==> config.mk <==
export PLATFORM = ihp-sg13g2
export DESIGN_NAME = pulser_config
export DESIGN_NICKNAME = d
export VERILOG_FILES = /design/src/rtl/pewpew_cfg_pkg.sv /design/src/rtl/cfg_frame_parser.sv /design/src/rtl/pulser_config.sv
export SDC_FILE = /design/constraint.sdc
export NUM_CORES = 1
export LEC_CHECK = 0
export BUFFER_PORTS_ARGS = -buffer_cell sg13g2_buf_2
export CAP_MARGIN = 25
export CELL_PAD_IN_SITES_DETAIL_PLACEMENT = 1
export CELL_PAD_IN_SITES_GLOBAL_PLACEMENT = 2
export CORE_UTILIZATION = 39
export DETAILED_ROUTE_END_ITERATION = 12
export PLACE_DENSITY = 0.82
export RECOVER_POWER = 25
export SKIP_LAST_GASP = 1
export SYNTH_ARGS = -nofsm -noshare
export SYNTH_HDL_FRONTEND = slang
export SYNTH_SLANG_ARGS = --single-unit
==> constraint.sdc <==
create_clock -name clk -period 1.3 [get_ports clk]
set_clock_uncertainty 0.1 [all_clocks]
set_input_delay 0.13 -clock clk [delete_from_list [all_inputs] [get_ports clk]]
set_output_delay 0.13 -clock clk [all_outputs]
set_load 0.01 [all_outputs]
==> src/rtl/pewpew_cfg_pkg.sv <==
// rtl/pewpew_cfg_pkg.sv - shared constants and parser state encoding for pulser_config
// Purpose: frame marker, response codes, register addresses and the parser state enum.
// Ports: none (package).
package pewpew_cfg_pkg;

  localparam logic [7:0] SOF = 8'hA5;
  localparam logic [7:0] ACK = 8'h06;
  localparam logic [7:0] NAK = 8'h15;

  localparam logic [7:0] ADDR_REPEAT   = 8'h00;
  localparam logic [7:0] ADDR_PULSE    = 8'h01;
  localparam logic [7:0] ADDR_WARM_UP  = 8'h02;
  localparam logic [7:0] ADDR_DELAY    = 8'h03;
  localparam logic [7:0] ADDR_PRE_EXP  = 8'h04;
  localparam logic [7:0] ADDR_EXPOSURE = 8'h05;
  localparam logic [7:0] ADDR_COMMIT   = 8'h10;
  localparam logic [7:0] ADDR_RUN      = 8'h11;

  localparam int N_REGS = 6;

  typedef enum logic [2:0] {
    ST_IDLE,
    ST_ADDR,
    ST_D2,
    ST_D1,
    ST_D0,
    ST_CHK
  } parse_state_e;

endpackage

==> src/rtl/cfg_frame_parser.sv <==
// rtl/cfg_frame_parser.sv - byte-frame parser with inter-byte timeout and checksum
// Purpose: assembles 0xA5,ADDR,D2,D1,D0,CHK frames from a byte stream.
// Ports:
//   clk, reset_n         clock, async active-low reset
//   rx_data, rx_valid    incoming byte and its 1-cycle strobe
//   frame_done           1-cycle pulse the cycle after the CHK byte
//   frame_ok             checksum matched (valid with frame_done)
//   addr, value          frame address and 24-bit payload (valid with frame_done)
//   timeout              1-cycle pulse when a partial frame was abandoned
module cfg_frame_parser
  import pewpew_cfg_pkg::*;
#(
  parameter int TIMEOUT_CYCLES = 120000
) (
  input  logic        clk,
  input  logic        reset_n,
  input  logic [7:0]  rx_data,
  input  logic        rx_valid,
  output logic        frame_done,
  output logic        frame_ok,
  output logic [7:0]  addr,
  output logic [23:0] value,
  output logic        timeout
);

  localparam int TW = $clog2(TIMEOUT_CYCLES + 1);

  parse_state_e  state_q;
  logic [TW-1:0] timer_q;
  logic [7:0]    chk_q;
  logic [7:0]    addr_q;
  logic [23:0]   value_q;
  logic          frame_done_q;
  logic          frame_ok_q;
  logic          timeout_q;

  always_ff @(posedge clk or negedge reset_n) begin
    if (!reset_n) begin
      state_q      <= ST_IDLE;
      timer_q      <= '0;
      chk_q        <= '0;
      addr_q       <= '0;
      value_q      <= '0;
      frame_done_q <= 1'b0;
      frame_ok_q   <= 1'b0;
      timeout_q    <= 1'b0;
    end else begin
      frame_done_q <= 1'b0;
      timeout_q    <= 1'b0;
      if (rx_valid) begin
        timer_q <= '0;
        case (state_q)
          ST_IDLE: if (rx_data == SOF) state_q <= ST_ADDR;
          ST_ADDR: begin
            addr_q  <= rx_data;
            chk_q   <= rx_data;
            state_q <= ST_D2;
          end
          ST_D2: begin
            value_q[23:16] <= rx_data;
            chk_q          <= chk_q ^ rx_data;
            state_q        <= ST_D1;
          end
          ST_D1: begin
            value_q[15:8] <= rx_data;
            chk_q         <= chk_q ^ rx_data;
            state_q       <= ST_D0;
          end
          ST_D0: begin
            value_q[7:0] <= rx_data;
            chk_q        <= chk_q ^ rx_data;
            state_q      <= ST_CHK;
          end
          ST_CHK: begin
            frame_done_q <= 1'b1;
            frame_ok_q   <= (rx_data == chk_q);
            state_q      <= ST_IDLE;
          end
          default: state_q <= ST_IDLE;
        endcase
      end else if (state_q != ST_IDLE) begin
        // timer_q counts idle cycles since the last byte; the final idle cycle aborts.
        if (timer_q == TW'(TIMEOUT_CYCLES - 1)) begin
          state_q   <= ST_IDLE;
          timer_q   <= '0;
          timeout_q <= 1'b1;
        end else begin
          timer_q <= timer_q + 1'b1;
        end
      end
    end
  end

  assign frame_done = frame_done_q;
  assign frame_ok   = frame_ok_q;
  assign addr       = addr_q;
  assign value      = value_q;
  assign timeout    = timeout_q;

endmodule

==> src/rtl/pulser_config.sv <==
// rtl/pulser_config.sv - config stage: shadow/active timing banks, commit, run, ACK/NAK
// Purpose: executes parsed frames, commits shadow->active atomically at a laser-period
//   boundary (or at once while stopped), drives pulser reset, returns a response byte.
// Ports:
//   clk, reset_n               clock, async active-low reset
//   rx_data, rx_valid          received byte stream
//   tx_data, tx_valid, tx_ready  1-deep response (0x06 ACK / 0x15 NAK)
//   cycle_boundary             pulser count-wrap pulse
//   repeat_period .. exposure_time  active timing values
//   pulser_reset               high while run is disabled
//   err_count                  saturating count of rejected frames, timeouts, dropped responses
module pulser_config
  import pewpew_cfg_pkg::*;
#(
  parameter int N_BITS         = 20,
  parameter int TIMEOUT_CYCLES = 120000
) (
  input  logic              clk,
  input  logic              reset_n,
  input  logic [7:0]        rx_data,
  input  logic              rx_valid,
  output logic [7:0]        tx_data,
  output logic              tx_valid,
  input  logic              tx_ready,
  input  logic              cycle_boundary,
  output logic [N_BITS-1:0] repeat_period,
  output logic [N_BITS-1:0] pulse_length,
  output logic [N_BITS-1:0] warm_up_time,
  output logic [N_BITS-1:0] delay,
  output logic [N_BITS-1:0] pre_exposure,
  output logic [N_BITS-1:0] exposure_time,
  output logic              pulser_reset,
  output logic [7:0]        err_count
);

  logic        frm_done;
  logic        frm_ok;
  logic [7:0]  frm_addr;
  logic [23:0] frm_value;
  logic        frm_timeout;

  cfg_frame_parser #(
    .TIMEOUT_CYCLES(TIMEOUT_CYCLES)
  ) u_parser (
    .clk       (clk),
    .reset_n   (reset_n),
    .rx_data   (rx_data),
    .rx_valid  (rx_valid),
    .frame_done(frm_done),
    .frame_ok  (frm_ok),
    .addr      (frm_addr),
    .value     (frm_value),
    .timeout   (frm_timeout)
  );

  logic [N_BITS-1:0] shadow_q [N_REGS];
  logic [N_BITS-1:0] shadow_d [N_REGS];
  logic [N_BITS-1:0] active_q [N_REGS];
  logic [N_BITS-1:0] active_d [N_REGS];
  logic              pending_q, pending_d;
  logic              run_q, run_d;
  logic              pulser_reset_q, pulser_reset_d;
  logic              tx_valid_q, tx_valid_d;
  logic [7:0]        tx_data_q, tx_data_d;
  logic [7:0]        err_q, err_d;

  logic              commit_fire;
  logic              range_ok;
  logic              accept;
  logic [1:0]        err_inc;
  logic [8:0]        err_sum;

  always_comb begin
    shadow_d       = shadow_q;
    active_d       = active_q;
    pending_d      = pending_q;
    run_d          = run_q;
    tx_valid_d     = tx_valid_q;
    tx_data_d      = tx_data_q;
    accept         = 1'b0;
    err_inc        = 2'd0;
    range_ok       = ((frm_value >> N_BITS) == 24'd0);

    // While stopped there are no boundaries to wait for, so commit straight away.
    // Active takes shadow_q, i.e. the value before any write executing this cycle.
    commit_fire = pending_q && (cycle_boundary || !run_q);
    if (commit_fire) begin
      active_d  = shadow_q;
      pending_d = 1'b0;
    end

    if (tx_valid_q && tx_ready) tx_valid_d = 1'b0;

    if (frm_done) begin
      if (frm_ok && range_ok) begin
        case (frm_addr)
          ADDR_REPEAT, ADDR_PULSE, ADDR_WARM_UP, ADDR_DELAY, ADDR_PRE_EXP, ADDR_EXPOSURE: begin
            shadow_d[frm_addr[2:0]] = frm_value[N_BITS-1:0];
            accept = 1'b1;
          end
          ADDR_COMMIT: begin
            if (shadow_q[0] != '0) begin
              pending_d = 1'b1;
              accept    = 1'b1;
            end
          end
          ADDR_RUN: begin
            run_d  = frm_value[0];
            accept = 1'b1;
          end
          default: accept = 1'b0;
        endcase
      end
      if (!accept) err_inc = err_inc + 2'd1;
      // Only one response slot: a response arriving while one is still shown is lost.
      if (tx_valid_q) begin
        err_inc = err_inc + 2'd1;
      end else begin
        tx_valid_d = 1'b1;
        tx_data_d  = accept ? ACK : NAK;
      end
    end

    if (frm_timeout) err_inc = err_inc + 2'd1;

    err_sum        = {1'b0, err_q} + {7'd0, err_inc};
    err_d          = err_sum[8] ? 8'hFF : err_sum[7:0];
    pulser_reset_d = ~run_d;
  end

  always_ff @(posedge clk or negedge reset_n) begin
    if (!reset_n) begin
      for (int i = 0; i < N_REGS; i++) begin
        shadow_q[i] <= '0;
        active_q[i] <= '0;
      end
      pending_q      <= 1'b0;
      run_q          <= 1'b0;
      pulser_reset_q <= 1'b1;
      tx_valid_q     <= 1'b0;
      tx_data_q      <= 8'h00;
      err_q          <= 8'h00;
    end else begin
      shadow_q       <= shadow_d;
      active_q       <= active_d;
      pending_q      <= pending_d;
      run_q          <= run_d;
      pulser_reset_q <= pulser_reset_d;
      tx_valid_q     <= tx_valid_d;
      tx_data_q      <= tx_data_d;
      err_q          <= err_d;
    end
  end

  assign repeat_period = active_q[0];
  assign pulse_length  = active_q[1];
  assign warm_up_time  = active_q[2];
  assign delay         = active_q[3];
  assign pre_exposure  = active_q[4];
  assign exposure_time = active_q[5];
  assign pulser_reset  = pulser_reset_q;
  assign tx_valid      = tx_valid_q;
  assign tx_data       = tx_data_q;
  assign err_count     = err_q;

endmodule

; ---- Word-level counts from Yosys, hierarchy flattened
; Index checks and enable logic that the tools add are counted.
[totals]
reg_bits = 323
[op_classes]
n_reduce_logical = 26
bitwise_logic = 4
muxes = 39
n_eq_ne = 16
n_lt_le_gt_ge = 2
add_sub_neg = 4
[ops]
columns = op, n
row1 = bitwise mux 120 bit, 1
row2 = demux 20 bit (select 3 bit), 1
row3 = two-way mux 17 bit, 3
row4 = logical NOT 24 bit, 1
row5 = two-way mux 1 bit, 20
row6 = two-way mux 20 bit, 1
row7 = nonzero test 20 bit, 1
row8 = "adder 17 x 1 -> 17 bit, second input constant", 1
row9 = "equality test 17 bit, second input constant", 1
row10 = "equality test 8 x 2 -> 1 bit, second input constant", 2
row11 = "equality test 8 x 3 -> 1 bit, second input constant", 2
row12 = "equality test 8 x 5 -> 1 bit, second input constant", 2
row13 = one-hot mux 8 bit (2 select lines), 1
row14 = one-hot mux 3 bit (5 select lines), 1
row15 = AND reduction 2 bit, 7
row16 = two-way mux 3 bit, 4
row17 = adder 8 x 2 -> 9 bit, 1
row18 = "equality test 8 x 1 -> 1 bit, second input constant", 1
row19 = equality test 8 bit, 1
row20 = "equality test 8 bit, second input constant", 1
row21 = logical NOT 8 bit, 1
row22 = two-way mux 2 bit, 4
row23 = two-way mux 8 bit, 1
row24 = bitwise XOR 8 bit, 1
row25 = 21 further kinds, 31

; ---- Depth between registers and ports, before layout
; Gate-level depths: netlist of run 1.
[logic_depth]
ltp_word = 14
depth_mapped = 8
depth_no_buf = 6

; ---- Cells and area by module
; From an unflattened synthesis of run 1, not the netlist that was laid out.
[unflattened]
hier_cells = 954
area_unflattened_um2 = 24113.3
[by_module_without_submodules]
columns = module, cells_per_inst, instances, area_each_um2
row1 = pulser_config, 639, 1, 18280.0
row2 = cfg_frame_parser, 315, 1, 5833.3

; ---- Worst setup path before layout of run 1
; Ideal clock, no wire load.
[synth_path]
path_kind = register to register
startpoint = register u_parser.addr_q[6] (netlist: u_parser.addr[6])
endpoint = register shadow_q[0] in the netlist's numbering
t_required_ns = 1.078
setup_slack_ns = -0.101
arrival_time_ns = 1.179
path_stages_with_launch = 7
cell_sequence = dfrbpq_1 -> nor4_2 -> nand4_1 -> buf_4 -> nor4_1 -> buf_8 -> mux2_1
[synth_between]
elab_chain_len = 3
[synth_lines]
columns = element, line_no
row1 = start: declaration, cfg_frame_parser.sv:31  ; logic [7:0] addr_q;
row2 = start signal: assignment, cfg_frame_parser.sv:55  ; addr_q <= rx_data;
row3 = "equality test 8 x 1 -> 1 bit, or another cell as far along", pulser_config.sv:96  ; case (frm_addr)
row4 = OR reduction 6 bit *, pulser_config.sv:96
row5 = AND reduction 3 bit (no source line) *, -
row6 = end signal: assignment, pulser_config.sv:144  ; shadow_q <= shadow_d;
row7 = end: declaration, pulser_config.sv:56  ; logic [N_BITS-1:0] shadow_q [N_REGS];
; Every way passes the cells marked *; elsewhere a longest branch is shown, timed or not.
; A chain may end at the register's enable or synchronous reset.

; ---- Worst setup path after layout of run 1
[layout_path]
startpoint = register u_parser.addr_q[7] (netlist: u_parser.addr[7])
endpoint = register shadow_q[93] in the netlist's numbering
; Same word-level chain as after synthesis.

==> results.py, run 1 <==
metrics = {
    "outcome": {
        "status": "finished with violations",
        "violations": "setup timing",
    },
    "sta": {
        "worstMarginPinSlew_ps": 271,
        "setup_viol": 135,
        "maxSlewHeadroom_pct": 89.2,
        "slew_viol_final": 0,
        "timing.final.crit_share_pct": 115,
        "fin_tns_setup_ps": -20040,
        "min_period_ps": 1500,
        "fin_ws_ps": -196,
        "drv_fanout": 0,
        "hold_violations": 0,
        "rsz0062_at_grt": "yes",
        "max_freq_ghz": 0.668,
    },
    "logic_synthesis": {
        "synth_seq_cells": 318,
        "netlist_area_um2": 24500,
        "syn_avg_cell_area_um2": 24.1,
        "netlist_instances": 1019,
        "yosysTopAreaCell": "dfrbpq_1",
        "synth_top_area_share_pct": 63.5,
        "ys_top_cells_by_area": "dfrbpq_1 63%, mux2_1 20%, buf_1 2.3%",
        "synth_ff_type": "dfrbpq_1",
        "yosys_warnings": 1,
        "ys_seq_area_share_pct": 63.5,
        "synthDistinctLibCells": 35,
    },
    "hold_path": {
        "min-delay-start": "rx_valid",
        "hold_depth": 3,
        "min_to": "u_parser.timer_q[13]$_DFFE_PN0P_",
        "min-delay-path-class": "input port to flip-flop",
    },
    "route": {
        "first_pass_iters": 5,
        "via_per_inst": 6.29,
        "vias": 8725,
        "remaining_drc_errors": 0,
        "drt_wl_total_mm": 49.0,
        "wl_per_cell_um": 35.3,
        "ant_nets": 0,
        "drt_iter0_drc": 397,
    },
    "setup_path": {
        "worst_r2r_path_depth": 9,
        "timing.rr.start": "u_parser.addr[7]$_DFFE_PN0P_",
        "max_stage_delay_ps": 180,
        "cp_slowest_cell": "dfrbpq_2",
        "rrSetupSlack_ps": -200,
        "path_cells": "nor4_2 -> nand4_1 -> buf_4 -> nor3_2 -> inv_2 -> nor2_2 -> buf_8 -> buf_16 -> mux2_1",
        "r2r-end": "shadow_q[93]$_DFFE_PN0P_",
        "cp_top_family": "simple AND/OR/NAND/NOR gates",
        "cp-end-kind": "flip-flop",
        "path_buf_inv": 4,
        "crit_path_start_kind": "flip-flop",
        "crit_fanout": 8,
        "critical_path_class": "flip-flop to flip-flop",
        "worstPathRequired_ps": 1380,
        "arrival_ps": 1580,
    },
    "clocking": {
        "clkTransAtPathRegs_ps": 30,
        "numCtsBuffers": 49,
        "clockBufferDepth": 3,
        "cts_tree": "done",
        "h-tree-depth": 3,
        "clk_latency_ps": 310,
        "cts.sinks": 318,
        "clockRootBuffer": "buf_8",
    },
    "power": {
        "ir_drop_uv": 7540,
        "p_per_area_nw_per_um2": 829,
        "cellLeakagePower_nw": 2130,
    },
    "die": {
        "die-area_um2": 81700,
        "die_w_um": 286,
        "die_h_um": 286,
        "rows": 66,
        "io_pins": 151,
        "n_tap_cell": 0,
        "coreArea_um2": 62500,
        "initial_core_util_pct": 39.3,
    },
    "job": {
        "maxCapViolCount": 0,
    },
    "place": {
        "dpl_worst_slack_ps": -219,
        "gp_congestion": 0.466,
        "numPortBuffers": 146,
        "dpl_cell_area_um2": 27400,
        "hpwl_mm": 34.9,
    },
    "global_route": {
        "grt_pass1_vias": 9623,
        "grt.total_usage_pct": 7.56,
        "antenna_found_initial": 0,
        "grt-ovfl-total": 0,
        "grt_start_max_net_pins": 9,
        "grt_pass1_wl_mm": 72.4,
    },
    "final_layout": {
        "areaGrowthSynthToFinish_pct": 22.9,
        "nets": 1402,
        "final_cell_mix": "310 x dfrbpq_1, 275 x mux2_1, 189 x buf_1, 178 x buf_2, 51 x buf_16",
        "utilization_pct": 48.2,
        "final_common_cell": "dfrbpq_1",
        "multi_input_area_um2": 8100,
        "nFillCells": 3808,
        "fin_area_um2": 30200,
        "seqCellArea_um2": 15600,
        "antenna_cells": 0,
        "drive_gt1_share_pct": 22.7,
    },
}
power by group:
| group | switching, mW | internal [mW] | total [mW] |
|---|---|---|---|
| registers | 0.804 | 14.2 | 15.0 |
| logic | 1.16 | 1.06 | 2.23 |
| clock network | 2.75 | 4.97 | 7.72 |
| total | 4.72 | 20.3 | 25.0 |
layer usage:
layer   wire length, µm  global-route usage [%]  part of all wire, %
Metal5                2                       0               0.0041
Metal4              314                       0                 0.64
Metal3            20700                    11.7                   42
Metal2            28000                    19.3                   57
per-stage QoR:
step | std cells | total power, mW | hold slack, ps
after floorplan | 1022 | 16.2 | 104
after global placement | 1288 | 17.2 | 186
after detailed placement | 1289 | 17.3 | 182
after CTS | 1366 | 25.0 | 8.96
after global routing | 1388 | 25.8 | 11.3
final | 1388 | 25.0 | 17.9
registers in the layout, indices dropped and copies added, names as in the netlist, 3 cells and up:
| register | flops |
|---|---|
| u_parser.state_q | 3 |
| exposure_time | 20 |
| tx_data | 3 |
| pre_exposure | 20 |
| delay | 20 |
| pulse_length | 20 |
| err_count | 8 |
| shadow_q | 120 |
| repeat_period | 20 |
| u_parser.chk_q | 8 |
| u_parser.addr | 8 |
| warm_up_time | 20 |
| u_parser.value | 24 |
| u_parser.timer_q | 17 |
layout make-up:
class,count,area share (%)
Inverter,28,0.511
Timing Repair Buffer,417,14.1
Sequential cell,318,51.7
Clock buffer,49,6.72
Tie cell,4,0.0963
Clock inverter,1,0.0241
Multi-Input combinational cell,571,26.8
synth_stat cells, types with 2 or more instances:
| library cell | count |
|---|---|
| a21o_1 | 8 |
| a21oi_1 | 39 |
| a22oi_1 | 3 |
| and2_1 | 8 |
| and3_1 | 5 |
| and4_1 | 2 |
| buf_1 | 78 |
| buf_2 | 11 |
| buf_4 | 2 |
| buf_8 | 10 |
| dfrbpq_1 | 318 |
| inv_1 | 28 |
| mux2_1 | 275 |
| nand2_1 | 33 |
| nand2b_1 | 22 |
| nand3_1 | 34 |
| nand3b_1 | 2 |
| nand4_1 | 10 |
| nor2_1 | 30 |
| nor2b_1 | 3 |
| nor3_1 | 7 |
| nor3_2 | 2 |
| nor4_1 | 18 |
| nor4_2 | 2 |
| o21ai_1 | 31 |
| or2_1 | 7 |
| xnor2_1 | 9 |
| xor2_1 | 15 |
kinds of logic after synthesis:
family | synth area share, %
flops | 63.5
mux | 20.3
simple gates | 7.10
buf+inv | 4.41
compound gates | 3.25
xor+xnor | 1.42
other cells | 0.0296
repair_timing:
action,in CTS,in global routing
resized for setup,34,31
hold endpoints to repair,12,0
setup buffers,18,41
endpoints found under the setup margin,134,148
hold buffers,10,0
pin swaps,16,26
worst max-delay path by stage:
stage	cells after the start	startpoint	endpoint
floorplan	6	u_parser.addr[6]$_DFFE_PN0P_	shadow_q[0]$_DFFE_PN0P_
global placement	7	u_parser.value[22]$_DFFE_PN0P_	shadow_q[12]$_DFFE_PN0P_
detailed placement	9	u_parser.addr[6]$_DFFE_PN0P_	shadow_q[93]$_DFFE_PN0P_
CTS	9	u_parser.addr[6]$_DFFE_PN0P_	shadow_q[63]$_DFFE_PN0P_
global route	9	u_parser.addr[7]$_DFFE_PN0P_	shadow_q[58]$_DFFE_PN0P_
finish	9	u_parser.addr[7]$_DFFE_PN0P_	shadow_q[93]$_DFFE_PN0P_
worst register-to-register path: cells and delay by family, from the launching register on:
kind	cells	stage delay (ps)
and+or+nand+nor	4	530
buffers and inverters	4	410
DFF	1	180
muxes	1	160
No activity file was read; power rests on OpenSTA's default activity.
==> inputs of run 2 (changes only) <==
REMOVE_ABC_BUFFERS = 1   (was default)
==> run 2 against run 1 <==
Effect of this change: the flow still finishes with violations (setup timing); clock-buffer cell count did not move; combinational power fell by 4%; sequential share of layout area barely moved; cell area barely moved; via count fell by 1.5%; clock power fell by 0.9%; critical path depth did not move; worst hold slack improved by 64 ps; utilization barely moved; first-iteration DRC count fell by 3.8%; die area did not move; sequential cell count did not move; critical path type unchanged; largest cell class unchanged.
==> results.py, run 2 (synthesis results as in run 1) <==
metrics = {
    "route": {
        "wl_per_cell_um": 34.1,
        "remaining_drc_errors": 0,
        "drt_wl_total_mm": 46.8,
        "via_per_inst": 6.25,
        "ant_nets": 0,
        "drt_iter0_drc": 382,
        "first_pass_iters": 4,
        "vias": 8593,
    },
    "hold_path": {
        "min-delay-path-class": "input port to flip-flop",
        "hold_depth": 5,
        "min_to": "u_parser.frame_ok$_DFFE_PN0P_",
        "min-delay-start": "rx_data[2]",
    },
    "final_layout": {
        "largest_reg_flops": 120,
        "drive_gt1_share_pct": 22.4,
        "fin_area_um2": 30200,
        "antenna_cells": 0,
        "nets": 1389,
        "nFillCells": 3778,
        "utilization_pct": 48.3,
        "final_common_cell": "dfrbpq_1",
        "largest_register": "shadow_q",
        "final_cell_mix": "314 x dfrbpq_1, 275 x mux2_1, 176 x buf_2, 171 x buf_1, 54 x buf_16",
        "areaGrowthSynthToFinish_pct": 22.9,
    },
    "clocking": {
        "clockBufferDepth": 3,
        "clk_latency_ps": 310,
        "h-tree-depth": 3,
        "clockRootBuffer": "buf_8",
        "cts.sinks": 318,
        "cts_tree": "done",
        "numCtsBuffers": 49,
        "clkTransAtPathRegs_ps": 30,
    },
    "setup_path": {
        "worstPathRequired_ps": 1380,
        "timing.rr.start": "u_parser.addr[3]$_DFFE_PN0P_",
        "critical_path_class": "flip-flop to flip-flop",
        "rrSetupSlack_ps": -170,
        "r2r-end": "shadow_q[61]$_DFFE_PN0P_",
        "cp-end-kind": "flip-flop",
        "crit_fanout": 7,
        "worst_r2r_path_depth": 9,
        "arrival_ps": 1550,
        "crit_path_start_kind": "flip-flop",
    },
    "sta": {
        "worstMarginPinSlew_ps": 251,
        "drv_fanout": 0,
        "fin_tns_setup_ps": -15900,
        "rsz0062_at_grt": "yes",
        "timing.final.crit_share_pct": 113,
        "setup_viol": 130,
        "max_freq_ghz": 0.679,
        "hold_violations": 0,
        "min_period_ps": 1470,
        "fin_ws_ps": -173,
        "slew_viol_final": 0,
        "maxSlewHeadroom_pct": 90.0,
    },
    "place": {
        "dpl_worst_slack_ps": -279,
        "gp_congestion": 0.472,
        "numPortBuffers": 146,
        "dpl_cell_area_um2": 27500,
        "hpwl_mm": 34.9,
    },
    "outcome": {
        "violations": "setup timing",
        "status": "finished with violations",
    },
    "die": {
        "coreArea_um2": 62500,
        "rows": 66,
        "n_tap_cell": 0,
        "die_w_um": 286,
        "initial_core_util_pct": 39.3,
        "io_pins": 151,
        "die_h_um": 286,
        "die-area_um2": 81700,
    },
    "job": {
        "maxCapViolCount": 0,
    },
    "global_route": {
        "grt.total_usage_pct": 7.40,
        "grt_pass1_vias": 9560,
        "grt_start_max_net_pins": 9,
        "grt-ovfl-total": 0,
        "antenna_found_initial": 0,
        "grt_pass1_wl_mm": 70.7,
    },
    "power": {
        "cellLeakagePower_nw": 2140,
        "power.total_mw": 24.7,
        "p_per_area_nw_per_um2": 820,
        "ir_drop_uv": 6380,
    },
}
## run 2: final cells by class
cell class / count / area (µm²) / area share, %
sequential: 318 / 15600 / 51.7
multi-input combinational: 571 / 8020 / 26.6
timing repair buffer: 404 / 4340 / 14.4
clock buffer: 49 / 2030 / 6.72
inverter: 28 / 154 / 0.511
tie: 4 / 29.0 / 0.0962
clock inverter: 1 / 7.26 / 0.0241
## run 2: layer usage
layer,wire length (µm),up-vias,track usage [%]
Metal5,0,-,0
Metal4,246,0,0
Metal3,20900,53,12.0
Metal2,25700,4032,18.2
Metal1,-,4508,-
## run 2: worst max-delay path: stages, from the launching register on
cell      delay, ps
dfrbpq_2        190
nor4_2          150
nand4_1         120
buf_4           120
nor3_2          100
inv_2            80
nor3_2           90
buf_2           130
buf_8           100
mux2_1          160
## run 2: worst max-delay path by stage
stage	from	end	slack [ps]
finish	u_parser.addr[3]$_DFFE_PN0P_	shadow_q[61]$_DFFE_PN0P_	-170
global route	u_parser.frame_ok$_DFFE_PN0P_	err_count[1]$_DFF_PN0_	-230
CTS	shadow_q[113]$_DFFE_PN0P_	err_count[1]$_DFF_PN0_	-170
detailed placement	u_parser.addr[6]$_DFFE_PN0P_	shadow_q[9]$_DFFE_PN0P_	-280
global placement	u_parser.addr[6]$_DFFE_PN0P_	shadow_q[9]$_DFFE_PN0P_	-170
floorplan	run_q$_DFF_PN0_	delay[0]$_DFFE_PN0P_	-4050
## run 2: per-stage QoR
step	std cells	hold WS [ps]
3_3_place_gp	1304	175
5_1_grt	1375	93.6
6_report	1375	82.4
4_1_cts	1373	55.7
3_5_place_dp	1304	176
2_1_floorplan	921	85.9
## run 2: power breakdown
group	internal [mW]	switching [mW]	total, mW
clock	4.97	2.68	7.65
sequential	14.2	0.716	15.0
combinational	1.02	1.12	2.14
total	20.2	4.52	24.7
## run 2: repair_timing
action,in CTS,in global routing
resized for setup,48,30
pin swaps,10,12
setup buffers,12,6
hold endpoints to repair,10,0
hold buffers,8,0
setup endpoints to repair,136,156
==> inputs of run 3 (changes only) <==
SKIP_LAST_GASP = default   (was 1)
==> run 3 against run 2 <==
Effect of this change: the flow still finishes with violations (setup timing); total power about the same; worst hold slack worse by 0.57 ps; via count increased by 0.12%; final cell count is the same; sequential share of layout area hardly changed; utilization hardly changed; routed wire length barely moved; non-clock buffer count did not move; fmax hardly changed; register-to-register slack about the same; first-iteration DRC count down 5.5%; critical path type unchanged; critical endpoint unchanged; largest cell class unchanged.
==> results.py, run 3 (synthesis results as in run 1) <==
metrics = {
    "clocking": {
        "cts.sinks": 318,
        "h-tree-depth": 3,
        "numCtsBuffers": 49,
        "clk_latency_ps": 310,
        "cts_tree": "done",
        "clkTransAtPathRegs_ps": 30,
        "clockRootBuffer": "buf_8",
        "clockBufferDepth": 3,
    },
    "route": {
        "via_per_inst": 6.26,
        "first_pass_iters": 4,
        "drt_iter0_drc": 361,
        "remaining_drc_errors": 0,
        "ant_nets": 0,
        "drt_wl_total_mm": 46.9,
        "wl_per_cell_um": 34.1,
        "vias": 8603,
    },
    "die": {
        "coreArea_um2": 62500,
        "initial_core_util_pct": 39.3,
        "n_tap_cell": 0,
        "die_w_um": 286,
        "io_pins": 151,
        "die-area_um2": 81700,
        "rows": 66,
        "die_h_um": 286,
    },
    "hold_path": {
        "min-delay-path-class": "input port to flip-flop",
        "hold_depth": 5,
        "min-delay-start": "rx_data[2]",
    },
    "setup_path": {
        "crit_start": "u_parser.addr[3]$_DFFE_PN0P_",
        "endpoint": "shadow_q[61]$_DFFE_PN0P_",
        "worstPathRequired_ps": 1380,
        "worst_r2r_path_depth": 9,
        "cp-end-kind": "flip-flop",
        "cp_slowest_cell": "dfrbpq_2",
        "crit_fanout": 7,
        "path_cells": "nor4_2 -> nand4_1 -> buf_4 -> nor3_2 -> inv_2 -> nor3_2 -> buf_2 -> buf_8 -> mux2_1",
        "critPathMostFrequentCell": "nor3_2",
        "arrival_ps": 1560,
        "critical_path_class": "flip-flop to flip-flop",
        "timing.rr.start": "u_parser.addr[3]$_DFFE_PN0P_",
        "crit_path_start_kind": "flip-flop",
        "rrSetupSlack_ps": -170,
        "r2r-end": "shadow_q[61]$_DFFE_PN0P_",
        "max_stage_delay_ps": 190,
    },
    "final_layout": {
        "fin_cells": 1375,
        "largest_reg_flops": 120,
        "largest_register": "shadow_q",
        "drive_gt1_share_pct": 22.5,
        "final_cell_mix": "314 x dfrbpq_1, 275 x mux2_1, 176 x buf_2, 171 x buf_1, 54 x buf_16",
        "areaGrowthSynthToFinish_pct": 22.9,
        "final_common_cell": "dfrbpq_1",
        "nets": 1389,
        "antenna_cells": 0,
        "utilization_pct": 48.3,
    },
    "place": {
        "gp_congestion": 0.472,
        "dp_cells": 1304,
        "numPortBuffers": 146,
        "dpl_worst_slack_ps": -279,
        "hpwl_mm": 34.9,
    },
    "sta": {
        "fin_tns_setup_ps": -15380,
        "slew_viol_final": 0,
        "drv_fanout": 0,
        "timing.final.crit_share_pct": 113,
        "hold_violations": 0,
        "max_freq_ghz": 0.678,
        "fin_ws_ps": -174,
        "maxSlewHeadroom_pct": 89.7,
        "setup_viol": 130,
        "rsz0062_at_grt": "yes",
        "min_period_ps": 1470,
        "worstMarginPinSlew_ps": 258,
    },
    "power": {
        "cellLeakagePower_nw": 2140,
        "p_per_area_nw_per_um2": 820,
        "ir_drop_uv": 6370,
    },
    "outcome": {
        "status": "finished with violations",
        "violations": "setup timing",
    },
    "global_route": {
        "grt-ovfl-total": 0,
        "grt_pass1_vias": 9560,
        "grt_start_max_net_pins": 9,
        "grt.total_usage_pct": 7.40,
        "grt_pass1_wl_mm": 70.7,
        "antenna_found_initial": 0,
    },
    "job": {
        "maxCapViolCount": 0,
    },
}
-- run 3: cell types whose count changed in the layout (fill, tap and decap cells not counted) --
| cell | previous run | this run |
|---|---|---|
| a21oi_1 | 34 | 33 |
| a21oi_2 | 6 | 7 |
-- run 3: worst min-delay path by stage --
stage	end	slack (ps)
global placement	tx_valid$_DFF_PN0_	170
finish	u_parser.frame_ok$_DFFE_PN0P_	80
floorplan	u_parser.timer_q[11]$_DFFE_PN0P_	90
CTS	u_parser.frame_ok$_DFFE_PN0P_	60
global route	u_parser.state_q[0]$_DFFE_PN0P_	90
detailed placement	tx_valid$_DFF_PN0_	180
-- run 3: final cells by class --
class                      count  area, µm²
inverter                      28        154
multi-input combinational    571       8030
tie                            4       29.0
clock buffer                  49       2030
sequential                   318      15600
clock inverter                 1       7.26
fill                        3779      32300
timing repair buffer         404       4340
-- run 3: repair_timing --
item                                    4_1_cts  5_1_grt
endpoints found under the setup margin      136      156
gates resized for setup                      49       31
hold buffers                                  8        0
endpoints found under the hold margin        10        0
pin swaps                                    10       12
setup buffers                                12        6
-- run 3: power breakdown --
| part | total, mW | internal (mW) | switching, mW |
|---|---|---|---|
| Clock | 7.65 | 4.97 | 2.68 |
| Sequential | 15.0 | 14.2 | 0.718 |
| Combinational | 2.14 | 1.02 | 1.12 |
| Total | 24.7 | 20.2 | 4.52 |
-- run 3: stage by stage --
step,area [µm²],total power [mW],hold WS (ps)
floorplan,23600,16.0,85.9
global placement,27500,17.1,175
detailed placement,27500,17.2,176
CTS,30300,24.8,55.7
global route,30200,25.5,93.6
finish,30200,24.7,81.9
-- run 3: critical path: cells and delay by family (launching register included) --
family,cells,cell delay (ps)
and+or+nand+nor,4,470
muxes,1,160
DFF,1,190
buffers and inverters,4,440
-- run 3: metal layers --
layer	GRT usage, %	vias up	wire length [µm]
Metal1	-	4509	-
Metal2	18.2	4058	25900
Metal3	12.0	36	20900
Metal4	0	0	143
Metal5	0	-	0
